===== src/rtl/cpu_pkg.sv =====
// rtl/cpu_pkg.sv - shared widths, ALU opcodes and sequencer state encoding for the operand stage.
package cpu_pkg;

  localparam int DEF_DATA_W = 16;
  localparam int DEF_REG_N  = 8;
  localparam int DEF_ADDR_W = 3;

  localparam logic [2:0] ALU_ADD   = 3'b000;
  localparam logic [2:0] ALU_SUB   = 3'b001;
  localparam logic [2:0] ALU_AND   = 3'b010;
  localparam logic [2:0] ALU_OR    = 3'b011;
  localparam logic [2:0] ALU_XOR   = 3'b100;
  localparam logic [2:0] ALU_NOT   = 3'b101;
  localparam logic [2:0] ALU_SHL   = 3'b110;
  localparam logic [2:0] ALU_PASSB = 3'b111;

  typedef enum logic [1:0] {
    ST_IDLE  = 2'd0,
    ST_FETCH = 2'd1,
    ST_EXEC  = 2'd2,
    ST_WB    = 2'd3
  } state_t;

endpackage


===== src/rtl/cpu_regfile.sv =====
// rtl/cpu_regfile.sv - general register file: two operand read ports, one debug read port, one write port.
module cpu_regfile
  import cpu_pkg::*;
#(
  parameter int DATA_W = DEF_DATA_W,
  parameter int REG_N  = DEF_REG_N,
  parameter int ADDR_W = DEF_ADDR_W
) (
  input  logic              clk,
  input  logic              rst_n,
  input  logic              we,
  input  logic [ADDR_W-1:0] waddr,
  input  logic [DATA_W-1:0] wdata,
  input  logic [ADDR_W-1:0] raddr1,
  input  logic [ADDR_W-1:0] raddr2,
  input  logic [ADDR_W-1:0] dbg_addr,
  output logic [DATA_W-1:0] rdata1,
  output logic [DATA_W-1:0] rdata2,
  output logic [DATA_W-1:0] dbg_data
);

  logic [DATA_W-1:0] regs [REG_N];

  always_ff @(posedge clk or negedge rst_n) begin
    if (!rst_n) begin
      for (int i = 0; i < REG_N; i++) regs[i] <= '0;
    end else if (we) begin
      regs[waddr] <= wdata;
    end
  end

  // Reads see the pre-write value during the write cycle.
  assign rdata1   = regs[raddr1];
  assign rdata2   = regs[raddr2];
  assign dbg_data = regs[dbg_addr];

endmodule


===== src/rtl/alu_operand_stage.sv =====
// rtl/alu_operand_stage.sv - four-cycle execute sequencer feeding the 16-bit alu and writing results back.
// Optional immediate B operand selected with ALU_IMM_EN.
module alu_operand_stage
  import cpu_pkg::*;
#(
  parameter int DATA_W = DEF_DATA_W,
  parameter int REG_N  = DEF_REG_N,
  parameter int ADDR_W = DEF_ADDR_W
) (
  input  logic              clk,
  input  logic              rst_n,
  input  logic              in_valid,
  output logic              in_ready,
  input  logic [2:0]        in_op,
  input  logic [ADDR_W-1:0] in_rd,
  input  logic [ADDR_W-1:0] in_rs1,
  input  logic [ADDR_W-1:0] in_rs2,
  input  logic              in_use_imm,
  input  logic [DATA_W-1:0] in_imm,
  output logic [DATA_W-1:0] ALU_A,
  output logic [DATA_W-1:0] ALU_B,
  output logic [2:0]        ALU_Code,
  input  logic [DATA_W-1:0] ALU_Out,
  input  logic              Carry,
  input  logic              isZero,
  output logic              wb_valid,
  output logic [ADDR_W-1:0] wb_rd,
  output logic [DATA_W-1:0] wb_data,
  output logic              flag_c,
  output logic              flag_z,
  input  logic [ADDR_W-1:0] dbg_addr,
  output logic [DATA_W-1:0] dbg_data
);

  state_t            state;
  logic [2:0]        op_q;
  logic [ADDR_W-1:0] rd_q, rs1_q, rs2_q;
  logic [DATA_W-1:0] result_q;
  logic              c_q, z_q;
  logic [DATA_W-1:0] rs1_data, rs2_data, b_sel;
  logic              accept;

  assign accept = in_valid && in_ready;

  cpu_regfile #(
    .DATA_W(DATA_W),
    .REG_N (REG_N),
    .ADDR_W(ADDR_W)
  ) u_regfile (
    .clk     (clk),
    .rst_n   (rst_n),
    .we      (state == ST_WB),
    .waddr   (rd_q),
    .wdata   (result_q),
    .raddr1  (rs1_q),
    .raddr2  (rs2_q),
    .dbg_addr(dbg_addr),
    .rdata1  (rs1_data),
    .rdata2  (rs2_data),
    .dbg_data(dbg_data)
  );

`ifdef ALU_IMM_EN
  logic              use_imm_q;
  logic [DATA_W-1:0] imm_q;

  always_ff @(posedge clk or negedge rst_n) begin
    if (!rst_n) begin
      use_imm_q <= 1'b0;
      imm_q     <= '0;
    end else if (state == ST_IDLE && accept) begin
      use_imm_q <= in_use_imm;
      imm_q     <= in_imm;
    end
  end

  assign b_sel = use_imm_q ? imm_q : rs2_data;
`else
  logic unused_imm;
  assign unused_imm = ^{in_use_imm, in_imm};
  assign b_sel      = rs2_data;
`endif

  // Result and destination are held from EXEC until the next instruction's EXEC.
  assign wb_rd   = rd_q;
  assign wb_data = result_q;

  always_ff @(posedge clk or negedge rst_n) begin
    if (!rst_n) begin
      state    <= ST_IDLE;
      in_ready <= 1'b1;
      op_q     <= '0;
      rd_q     <= '0;
      rs1_q    <= '0;
      rs2_q    <= '0;
      ALU_A    <= '0;
      ALU_B    <= '0;
      ALU_Code <= '0;
      result_q <= '0;
      c_q      <= 1'b0;
      z_q      <= 1'b0;
      wb_valid <= 1'b0;
      flag_c   <= 1'b0;
      flag_z   <= 1'b0;
    end else begin
      wb_valid <= 1'b0;
      case (state)
        ST_IDLE: begin
          if (accept) begin
            op_q     <= in_op;
            rd_q     <= in_rd;
            rs1_q    <= in_rs1;
            rs2_q    <= in_rs2;
            in_ready <= 1'b0;
            state    <= ST_FETCH;
          end
        end
        ST_FETCH: begin
          ALU_A    <= rs1_data;
          ALU_B    <= b_sel;
          ALU_Code <= op_q;
          state    <= ST_EXEC;
        end
        ST_EXEC: begin
          result_q <= ALU_Out;
          c_q      <= Carry;
          z_q      <= isZero;
          wb_valid <= 1'b1;
          state    <= ST_WB;
        end
        ST_WB: begin
          flag_c   <= c_q;
          flag_z   <= z_q;
          in_ready <= 1'b1;
          state    <= ST_IDLE;
        end
        default: begin
          in_ready <= 1'b1;
          state    <= ST_IDLE;
        end
      endcase
    end
  end

endmodule


===== config.mk =====
export PLATFORM = asap7
export DESIGN_NAME = alu_operand_stage
export DESIGN_NICKNAME = d
export VERILOG_FILES = /design/src/rtl/cpu_pkg.sv /design/src/rtl/cpu_regfile.sv /design/src/rtl/alu_operand_stage.sv
export SDC_FILE = /design/constraint.sdc
export NUM_CORES = 1
export LEC_CHECK = 0
export BUFFER_PORTS_ARGS = -buffer_cell BUFx2_ASAP7_75t_R
export CORE_MARGIN = 0.5
export CORE_UTILIZATION = 38
export CORNER = BC
export CTS_BUF_LIST = BUFx2_ASAP7_75t_R
export CTS_CLUSTER_DIAMETER = 40
export DETAILED_ROUTE_END_ITERATION = 8
export GPL_TIMING_DRIVEN = 1
export PLACE_DENSITY_LB_ADDON = 0.25
export SLEW_MARGIN = 30
export SYNTH_ARGS = -nofsm -noshare
export SYNTH_HDL_FRONTEND = slang
export SYNTH_SLANG_ARGS = --single-unit

===== constraint.sdc =====
# times in ps, capacitances in fF
create_clock -name clk -period 225 [get_ports clk]
set_input_delay 56.25 -clock clk [delete_from_list [all_inputs] [get_ports clk]]
set_output_delay 56.25 -clock clk [all_outputs]
set_load 2 [all_outputs]

# After elaboration in Yosys (flattened, before gate mapping)
# Cells that the tools add are included.
[word_totals]
input_bits = 53
output_inout_bits = 74
word_cells = 59
regBits = 199
[op_classes]
reduce_logical = 6
n_eq_ne = 4
order_cmp = 5
n_bitwise = 4
mux = 17
[op_table]
columns = ["op", "count"]
rows = [
  ["binary-select mux 16 bit (select 3 bit)", 3],
  ["bitwise mux 128 bit", 1],
  ["2-to-1 mux 16 bit", 7],
  ["demux 16 bit (select 3 bit)", 1],
  ["greater-or-equal comparator 4 bit, second input constant", 4],
  ["NOT 3 -> 4 bit", 4],
  ["case mux 2 bit (4 select lines)", 1],
  ["== test 2 bit, second input constant", 2],
  ["less-than comparator 4 x 1 -> 1 bit, second input constant", 1],
  ["AND reduction 2 bit", 2],
  ["== test 2 x 1 -> 1 bit, second input constant", 1],
  ["logical AND 1 bit", 2],
  ["logical NOT 2 bit", 1],
  ["2-to-1 mux 1 bit", 2],
  ["2-to-1 mux 2 bit", 1],
  ["inequality test 2 bit, second input constant", 1],
  ["case mux 1 bit (2 select lines)", 1],
  ["nonzero test 2 bit", 1],
]

# Longest topological paths before layout
# Gate-level depths: netlist of the first run.
[logic_depth]
word_depth = 6
ltp_mapped = 7
ltp_nobuf = 4

# By module
# Synthesis of the first run repeated with hierarchy kept, for this count alone.
[hier_totals]
cells_unflattened = 1328
hier_area_um2 = 177.380
[modules_own_cells]
columns = ["mod", "cells_per_inst", "n_inst", "seq_area_each_um2", "area_per_inst_um2"]
rows = [
  ["cpu_regfile", 1019, 1, 48.522, 132.488],
  ["alu_operand_stage", 309, 1, 26.915, 44.892],
]

# Worst setup path before layout of the first run
# No wires, ideal clock.
[synth_timing]
path_kind = "input-to-output"
start = "input port dbg_addr[1]"
end = "output port dbg_data[3]"
n_path_buf = 2
slack_ps = 2.1
stages = 6
t_required_ps = 168.8
arrival_ps = 166.6
path_cell_list = "BUFx3 -> BUFx2 -> NAND2x1 -> OA211x2 -> AO21x1 -> OA21x2"
[synth_via]
elab_chain_cells = 4
[synth_lines]
columns = ["item", "line_no", "text"]
rows = [
  ["start, declared", "alu_operand_stage.sv:31", "input logic [ADDR_W-1:0] dbg_addr,"],
  ["NOT 3 -> 4 bit (implied by the code)", "cpu_regfile.sv:35", "assign dbg_data = regs[dbg_addr];"],
  ["binary-select mux 16 bit (select 3 bit)", "cpu_regfile.sv:35", ""],
  ["2-to-1 mux 16 bit (implied by the code) (2 in series)", "cpu_regfile.sv:35", ""],
  ["end, declared", "alu_operand_stage.sv:32", "output logic [DATA_W-1:0] dbg_data"],
]
# Every way passes these cells. The select of a mux whose other input is x is not followed.

# Worst setup path in the final report of the first run
[layout_timing]
start = "register u_regfile.regs[68] (netlist name)"
end = "output port dbg_data[4]"
[layout_via]
elab_chain_cells = 3
[layout_lines]
columns = ["item", "line_no", "text"]
rows = [
  ["start, declared", "cpu_regfile.sv:22", "logic [DATA_W-1:0] regs [REG_N];"],
  ["start signal, assigned by index", "cpu_regfile.sv:28", "regs[waddr] <= wdata;"],
  ["binary-select mux 16 bit (select 3 bit)", "cpu_regfile.sv:35", ""],
  ["2-to-1 mux 16 bit (implied by the code) (2 in series)", "cpu_regfile.sv:35", ""],
]
# Every way passes these cells. The select of a mux whose other input is x is not followed.

==> results of run 1 <==
[layer usage]
layer  GRT usage (%)  vias up  part of all wire, %
M7                 0        -                    0
M6                 0        0                    0
M5             1.878        0                  1.5
M4             2.006       81                  9.4
M3             23.23      874                   50
M2             28.10     7978                   39
M1                 -     5197                    -
[where the power goes]
| group | switching (mW) | internal (mW) | leakage (nW) |
|---|---|---|---|
| logic | 0.125 | 0.0846 | 121 |
| clock network | 0.469 | 0.140 | 1.35 |
| registers | 0 | 0.735 | 20.1 |
| total | 0.594 | 0.959 | 143 |
[layout make-up]
class	instances	area (um2)
fillers	2542	264.1
multi-input cells	914	90.70
flip-flops and latches	199	75.44
repair buffers	304	26.75
tie cells	199	8.704
inverters	146	6.794
well taps	162	4.724
clock buffers	19	1.385
clock inverters	13	0.8456
[state kept, by name, summed over array words and instances (netlist names)]
register,count
u_regfile.regs,128
ALU_A,16
ALU_B,16
wb_data,16
ALU_Code,3
op_q,3
rs1_q,3
rs2_q,3
wb_rd,3
state,2
c_q,1
flag_c,1
flag_z,1
in_ready,1
wb_valid,1
z_q,1
[how the worst min path moves through the flow]
stage           startpoint          end  depth (start not counted)
5_1_grt          in_rs1[0]     rs1_q[0]                          3
2_1_floorplan        rst_n     in_ready                          0
3_3_place_gp   ALU_Code[0]  ALU_Code[0]                          1
3_5_place_dp   ALU_Code[2]  ALU_Code[2]                          1
6_report            isZero          z_q                          3
4_1_cts           in_valid     in_ready                          3
[cell usage in the layout (no fill, tap or decap), drive strengths merged]
cell / Yosys / layout
BUF: 124 / 323
NOR2: 116 / 116
AND3: 3 / 3
OR3: 16 / 16
OA21: 130 / 130
AND2: 22 / 22
AO21: 223 / 223
INV: 146 / 159
OA22: 1 / 1
OR2: 16 / 16
NAND2: 212 / 212
AND5: 2 / 2
AOI21: 19 / 19
OA31: 32 / 32
OR5: 5 / 5
AND4: 4 / 4
DFFASRHQN: 199 / 199
OA211: 112 / 112
TIEHI: 1 / 199
XOR2: 1 / 1
[cell families after synthesis]
logic type	after synthesis	synth area share (%)
DFF	199	41.01
and+or+nand+nor	396	19.21
buffers and inverters	270	9.662
AOI/OAI and AO/OA	517	30.01
xor gates and xnor gates	1	0.08718
other	1	0.02378
[worst max-delay path, delay by kind of cell, from the launching register on]
kind / cells / cell delay (ps)
flops: 1 / 51
buf+inv: 1 / 15
simple gates: 2 / 32
compound gates: 2 / 43
[timing repair]
item,in CTS,in global routing
gates resized for setup,19,11
endpoints found under the hold margin,49,5
endpoints found under the setup margin,20,25
pin swaps,58,7
hold buffers,33,5
setup buffers,63,2
cloned,0,0
[metrics by stage]
step | total power [mW] | instance area, um2 | hold slack [ps]
global route | 1.609 | 215.3 | 0.08907
detailed placement | 0.9489 | 204.3 | 40.57
CTS | 1.558 | 214.7 | 1.193
global placement | 0.9487 | 204.3 | 41.02
floorplan | 0.8698 | 192.6 | 30.46
finish | 1.554 | 215.3 | 9.275
==> flow_summary_export.csv, run 1 <==
group,metric,value,unit
status,outcome,"finished, violations left",
status,violations,"negative setup slack",
clock_network,cts_max_path_buffers,2,
logic_synthesis,yosysWarningCount,1,
clock_network,cts_root_buffer,"BUFx2",
grt,gr-total-overflow,0,
cells_and_area,layout.nets,1834,
placement,pre_cts_slack,-38.15,ps
cells_and_area,drive_above_1_share,37.63,%
logic_synthesis,netlist_instances,1384,
sta,slew_headroom,69.49,%
routing,first_iter_violations,376,
sta,tightest_slew,97.62,ps
floorplan,core-area,479.5,um2
clock_network,cts_buffers,17,
logic_synthesis,synthArstFlopShare,100.0,%
clock_network,clk_latency,68,ps
sta,min_period,266.7,ps
routing,m2Wirelength,1922,um
routing,drtAntennaViolNets,0,
logic_synthesis,yosysTopAreaCell,"DFFASRHQNx1",
critical_path,crit_chain,"NAND2x1 -> OA211x2 -> OR3x1 -> OA21x2 -> BUFx3",
sta,final.setup.worst_slack,-41.66,ps
routing,drcViolationCount,0,
critical_path,cpMaxStageDelayCell,"DFFASRHQNx1",
placement,dp_hpwl,3573,um
critical_path,crit_start,"u_regfile.regs[68]",
logic_synthesis,synth_seq_area_share,41.01,%
routing,first_pass_iters,4,
hold_path,min_path_type,"primary input to flip-flop",
logic_synthesis,synthTopCellsByCount,"AO21x1 (223), NAND2x1 (211), DFFASRHQNx1 (199), INVx1 (140), OA21x2 (130)",
floorplan,die-area,529.1,um2
critical_path,cp.arrival,210,ps
power,ir_drop,3775,uV
logic_synthesis,synth_ff_type,"DFFASRHQNx1",
floorplan,start_util,38.37,%
clock_network,h-tree-depth,4,
cells_and_area,final_cell_count_no_fill,1956,
sta,rsz0062_at_grt,"yes",
sta,drv_slew,0,
clock_network,cts_tree,"done",
grt,first_global_vias,12230,
clock_network,numClockSinks,199,
clock_network,cts.clk_slew.worst_paths,39,ps
critical_path,start_kind,"flip-flop",
logic_synthesis,yosysMostFrequentCell,"AO21x1",
sta,skew,6.681,ps
grt,track_usage,11.31,%
floorplan,die_h,23.00,um
power,p_leak,142.8,nW
critical_path,r2r_setup_slack,12,ps
critical_path,crit_type,"flip-flop to output port",
placement,port_buffers,109,
critical_path,cp_max_fo,2,
floorplan,die_width,23.00,um
critical_path,critPathMaxStageDelay,51,ps
sta,hold_viol,0,
logic_synthesis,synthDistinctLibCells,30,
grt,grt_pass1_wl,7284,um
critical_path,endpoint,"dbg_data[4]",
logic_synthesis,yosys.area.top_type_share,41.01,%
sta,fin_setup_tns,-620.6,ps
grt,grt_max_degree,46,
sta,setup_viol,16,
critical_path,r2r_cells,4,
sta,fmax,3.750,GHz
critical_path,r2r_start,"state[1]",
flow_run,cap_violations,0,
cells_and_area,synthToLayoutAreaGrowth,17.06,%
cells_and_area,fin_util,44.91,%
logic_synthesis,syn_area_per_cell,0.1329,um2
floorplan,rows,81,
placement,gp_congestion,0.5645,
critical_path,cp-end-kind,"output port",
logic_synthesis,synth.ff_latch_count,199,
routing,wl_m3,2451,um
cells_and_area,antenna_cells,0,
sta,period_share,118.5,%
logic_synthesis,syn_area,184.0,um2
placement,dp_cells,1822,
routing,routed_wl,4906,um
critical_path,critPathRequiredTime,169,ps
routing,viasPerCell,7.224,
routing,vias,14130,
floorplan,io_pins,127,
critical_path,reg2reg_to,"ALU_B[11]",
routing,wl_per_cell,2.508,um
routing,dr_wl_m4,459,um
power,powerDensity,7214,nW/um2
logic_synthesis,ys_top_cells_by_area,"DFFASRHQNx1 (41%), AO21x1 (11%), NAND2x1 (10%)",
Note: power is estimated with default switching activity, not from simulation.
==> run 2: changes to the inputs <==
Settings changed: CORE_UTILIZATION 38 to 55.
==> run 2 against run 1 <==
Against the previous run: the run still ends with negative setup slack unresolved; sequential share of layout area is essentially flat; sequential cell count is the same; combinational power is essentially flat; critical path type unchanged; largest power group unchanged.
==> flow_summary_export.csv, run 2 (synthesized netlist as in run 1, its figures left out) <==
group,metric,value,unit
critical_path,r2r_start,"wb_rd[1]",
cells_and_area,largest_reg_flops,128,
placement,dp_hpwl,3236,um
sta,fmax,3.844,GHz
critical_path,crit_start,"u_regfile.regs[102]",
critical_path,crit_chain,"NAND2x1 -> OA211x2 -> OR3x1 -> OA21x2 -> BUFx3",
cells_and_area,layout_commonest_cell,"AO21x1",
routing,first_pass_iters,4,
routing,routed_wl,4509,um
sta,slew_headroom,67.86,%
grt,gr-total-overflow,0,
routing,dr_wl_m4,714,um
sta,setup_viol,16,
floorplan,start_util,55.88,%
clock_network,cts_max_path_buffers,2,
routing,viasPerCell,7.398,
hold_path,min_path_type,"primary input to flip-flop",
placement,gp_congestion,0.6037,
power,p_leak,143.7,nW
clock_network,clk_latency,67,ps
routing,top_layer,"M6",
sta,drv_slew,0,
cells_and_area,drive_above_1_share,37.56,%
grt,first_global_vias,12380,
critical_path,cpMaxStageDelayCell,"DFFASRHQNx1",
sta,rsz0062_at_grt,"yes",
critical_path,cp-end-kind,"output port",
critical_path,critPathMaxStageDelay,51,ps
routing,wl_m3,2232,um
floorplan,rows,67,
sta,final.setup.worst_slack,-35.17,ps
sta,tightest_slew,102.9,ps
routing,drcViolationCount,0,
routing,vias,14290,
clock_network,numClockSinks,199,
floorplan,io_pins,127,
sta,min_period,260.2,ps
critical_path,start_kind,"flip-flop",
cells_and_area,fin_util,65.39,%
grt,track_usage,14.78,%
grt,grt_max_degree,58,
clock_network,cts_tree,"done",
routing,first_iter_violations,305,
routing,drtAntennaViolNets,0,
floorplan,core-area,329.2,um2
critical_path,critPathRequiredTime,169,ps
sta,whs,7.429,ps
cells_and_area,synthToLayoutAreaGrowth,17.02,%
clock_network,cts_buffers,17,
sta,hold_viol,0,
floorplan,die_width,19.29,um
cells_and_area,fin_area,215.3,um2
routing,m2Wirelength,1478,um
flow_run,cap_violations,0,
critical_path,cp.arrival,204,ps
hold_path,worstHoldStart,"in_valid",
status,violations,"negative setup slack",
sta,period_share,115.6,%
cells_and_area,antenna_cells,0,
cells_and_area,regMostFlops,"u_regfile.regs",
status,outcome,"finished, violations left",
grt,grt_pass1_wl,6699,um
clock_network,cts_root_buffer,"BUFx2",
power,power.total,1.564,mW
placement,pre_cts_slack,-34.61,ps
placement,port_buffers,109,
cells_and_area,layout.nets,1839,
critical_path,cp_max_fo,2,
power,ir_drop,3686,uV
power,powerDensity,7263,nW/um2
floorplan,die-area,372.0,um2
routing,wl_per_cell,2.335,um
placement,dpl-instance-area,203.8,um2
sta,skew,7.060,ps
cells_and_area,final_cell_mix,"AO21x1 (223), NAND2x1 (211), DFFASRHQNx1 (199), TIEHIx1 (199), BUFx3 (156)",
floorplan,die_h,19.29,um
critical_path,crit_type,"flip-flop to output port",
clock_network,cts.clk_slew.worst_paths,37,ps
clock_network,h-tree-depth,4,
[run 2: cell types whose count changed in the layout (fill, tap and decap cells not counted), sizes merged]
cell / delta
BUF: +4
INV: -1
[run 2: metrics by stage]
step | setup TNS [ps] | std cells
6_report | -520.0 | 1931
5_1_grt | -665.0 | 1931
4_1_cts | -560.2 | 1906
3_5_place_dp | -503.8 | 1796
3_3_place_gp | -489.3 | 1796
2_1_floorplan | 0 | 1582
[run 2: path summary, 6_finish.rpt]
check | to | depth (start not counted) | slack, ps
worst max-delay path | dbg_data[6] | 5 | -35
worst min-delay path | in_ready | 3 | 7
worst max register to register | u_regfile.regs[29] | 5 | 5
worst min register to register | ALU_Code[1] | 1 | 40
max in group asynchronous | rs1_q[0] | 4 | 131
min in group asynchronous | u_regfile.regs[27] | 3 | 17
[run 2: where the power goes]
group,switching [mW],total [mW],internal [mW]
sequential,0,0.735,0.735
clock,0.474,0.620,0.146
combinational,0.123,0.209,0.0856
[run 2: worst max-delay path, delay by kind of cell (launching register included)]
kind	cells	cell delay, ps
AOI/OAI and AO/OA	2	41
and+or+nand+nor	2	31
DFF	1	51
buffers and inverters	1	14
[run 2: per-layer routing]
metal	GRT usage, %	vias to the layer above
M4	4.376	94
M6	0	0
M1	-	5205
M2	35.36	7823
M3	30.42	1161
M7	0	-
M5	2.237	2
[run 2: cell type report]
cell class | instances | area [um2]
Tap cell | 134 | 3.907
Sequential cell | 199 | 75.44
Tie cell | 199 | 8.704
Inverter | 146 | 6.765
Clock buffer | 18 | 1.312
Fill cell | 1802 | 113.9
Clock inverter | 12 | 0.9914
Multi-Input combinational cell | 914 | 90.70
Timing Repair Buffer | 309 | 27.45
[run 2: timing repair]
action / 4_1_cts / 5_1_grt
pin swaps: 50 / 17
hold endpoints to repair: 46 / 2
hold buffers: 30 / 2
endpoints found under the setup margin: 21 / 20
setup buffers: 50 / 23
gates resized for setup: 20 / 8
==> run 3: changes to the inputs <==
Settings changed: ABC_AREA set to 1, CORE_ASPECT_RATIO set to 0.5.
==> run 3 against run 2 <==
Against the previous run: the run still ends with negative setup slack unresolved; clock skew is 1.4 ps higher; core utilization increased by 0.16 points; non-clock buffer count up 20; synthesized cell count rose by 4.8%; largest power group is now combinational logic.
==> flow_summary_export.csv, run 3 <==
group,metric,value,unit
logic_synthesis,yosysTopAreaCell,"DFFASRHQNx1",
routing,drcViolationCount,0,
cells_and_area,synthToLayoutAreaGrowth,17.28,%
logic_synthesis,yosys.area.top_type_share,38.09,%
status,violations,"negative setup slack",
clock_network,cts_root_buffer,"BUFx2",
cells_and_area,layout.nets,1941,
power,powerDensity,44830,nW/um2
logic_synthesis,yosysMostFrequentCell,"OAI21x1",
placement,dp_hpwl,3801,um
sta,period_share,113.2,%
sta,hold_viol,0,
routing,wl_per_cell,2.633,um
sta,final.setup.worst_slack,-29.76,ps
placement,port_buffers,109,
critical_path,reg2reg_to,"ALU_A[15]",
critical_path,r2r_start,"rs1_q[0]",
placement,pre_cts_slack,-20.34,ps
critical_path,start_kind,"flip-flop",
clock_network,clk_latency,70,ps
critical_path,cp.arrival,199,ps
sta,tightest_slew,108.1,ps
hold_path,min_path_type,"primary input to async pin",
critical_path,crit_start,"u_regfile.regs[7]",
critical_path,crit_type,"flip-flop to output port",
power,power.total,10.41,mW
flow_run,cap_violations,0,
routing,drtAntennaViolNets,0,
floorplan,die_width,27.84,um
critical_path,r2r_setup_slack,9,ps
sta,fmax,3.925,GHz
sta,skew,8.440,ps
grt,track_usage,16.19,%
cells_and_area,regMostFlops,"u_regfile.regs",
grt,grt_max_degree,35,
cells_and_area,final_cell_mix,"OAI21x1 (225), NAND2x1 (211), DFFASRHQNx1 (199), TIEHIx1 (199), BUFx3 (169)",
floorplan,rows,49,
clock_network,numClockSinks,199,
critical_path,cp_max_fo,2,
critical_path,critPathRequiredTime,169,ps
clock_network,cts_max_path_buffers,2,
logic_synthesis,synthArstFlopShare,100.0,%
floorplan,start_util,55.89,%
logic_synthesis,synth_seq_area_share,38.09,%
sta,slew_headroom,66.22,%
power,ir_drop,16760,uV
cells_and_area,antenna_cells,0,
logic_synthesis,netlist_instances,1451,
routing,first_iter_violations,320,
floorplan,core-area,354.4,um2
routing,vias,15550,
routing,wl_m3,2381,um
grt,gr-total-overflow,0,
critical_path,endpoint,"dbg_data[7]",
sta,min_period,254.8,ps
logic_synthesis,synth.ff_latch_count,199,
sta,rsz0062_at_grt,"yes",
logic_synthesis,syn_area,198.1,um2
logic_synthesis,ys_top_cells_by_area,"DFFASRHQNx1 (38%), OAI21x1 (13%), NAND2x1 (9.3%)",
clock_network,cts_buffers,17,
clock_network,cts.clk_slew.worst_paths,37,ps
clock_network,h-tree-depth,4,
floorplan,die_h,14.42,um
cells_and_area,largest_reg_flops,128,
logic_synthesis,synthDistinctLibCells,20,
grt,grt_pass1_wl,7909,um
placement,gp_congestion,0.6027,
logic_synthesis,yosysWarningCount,1,
sta,setup_viol,16,
status,outcome,"finished, violations left",
sta,drv_slew,0,
grt,first_global_vias,13640,
floorplan,die-area,401.3,um2
routing,dr_wl_m4,1013,um
logic_synthesis,syn_area_per_cell,0.1365,um2
routing,routed_wl,5330,um
routing,viasPerCell,7.680,
critical_path,cp-end-kind,"output port",
power,p_leak,114.1,nW
cells_and_area,drive_above_1_share,36.45,%
critical_path,r2r_cells,6,
routing,first_pass_iters,4,
cells_and_area,layout_commonest_cell,"OAI21x1",
logic_synthesis,synth_ff_type,"DFFASRHQNx1",
floorplan,io_pins,127,
routing,m2Wirelength,1845,um
clock_network,cts_tree,"done",
logic_synthesis,synthTopCellsByCount,"OAI21x1 (225), NAND2x1 (211), DFFASRHQNx1 (199), AND2x2 (161), OA21x2 (132)",
==> run 3: cell types whose count changed after synthesis, sizes merged, moves of 13 or more <==
cell / delta
OAI21: +225
AO21: -159
AND2: +142
OA211: -112
AOI211: +96
NOR2: -43
OA31: -32
OR2: -16
OR3: -16
BUF: -15
AOI21: +13
==> run 3: report_power, final <==
group / switching [mW] / leakage [nW] / internal [mW]
clock: 0.484 / 1.48 / 0.145
combinational: 3.73 / 89.4 / 3.04
sequential: 0.673 / 23.3 / 2.34
==> run 3: layout make-up <==
type                    count  area (um2)
flip-flops and latches    199       75.44
multi-input cells        1005       106.5
clock inverters            14       1.035
repair buffers            329       29.17
tie cells                 199       8.704
well taps                 123       3.587
fillers                  1887       122.1
clock buffers              18       1.312
inverters                 137       6.532
==> run 3: kinds of logic after synthesis <==
group	after synthesis	share of synthesized area (%)
flops	199	38.09
compound gates	549	33.24
other cells	1	0.02208
simple gates	456	20.52
buf+inv	246	8.120
==> run 3: repair_timing <==
action	4_1_cts	5_1_grt
hold endpoints to repair	54	0
setup buffers	69	30
resized for setup	32	14
hold buffers	31	0
endpoints found under the setup margin	32	34
pin swaps	33	24
==> run 3: critical path, cell delays in order, from the launching register on <==
cell and delay, ps:
DFFASRHQNx1 50, AND2x2 20, AOI211x1 13, OAI21x1 10
NAND2x1 18, BUFx3 18
==> run 3: worst min path at each step <==
stage,slack (ps),end,cells after the start,startpoint
3_3_place_gp,38,in_ready,1,in_ready
5_1_grt,0.2,z_q,3,isZero
4_1_cts,4,c_q,3,Carry
3_5_place_dp,39,in_ready,1,in_ready
6_report,4,ALU_B[1],2,rst_n
2_1_floorplan,30,in_ready,0,rst_n
==> run 3: metrics by stage <==
| stage | utilization, % | hold slack (ps) | std cells | setup TNS [ps] | instance area (um2) |
|---|---|---|---|---|---|
| floorplan | - | 30.46 | 1649 | 0 | 206.7 |
| global placement | 61.62 | 38.22 | 1862 | -191.3 | 218.3 |
| detailed placement | 61.62 | 38.71 | 1862 | -205.1 | 218.3 |
| CTS | 64.75 | 4.259 | 1994 | -359.9 | 229.4 |
| global route | 65.55 | 0.1950 | 2024 | -491.6 | 232.3 |
| finish | 65.55 | 4.212 | 2024 | -343.4 | 232.3 |
==> run 3: routing by layer <==
metal  share of wire, %  vias up  GRT usage [%]
M1                    -     5437              -
M2                   35     8625          41.29
M3                   45     1373          29.28
M4                   19      108          7.366
M5                  1.6        2          2.218
M6                0.075        0              0
M7                    0        -              0
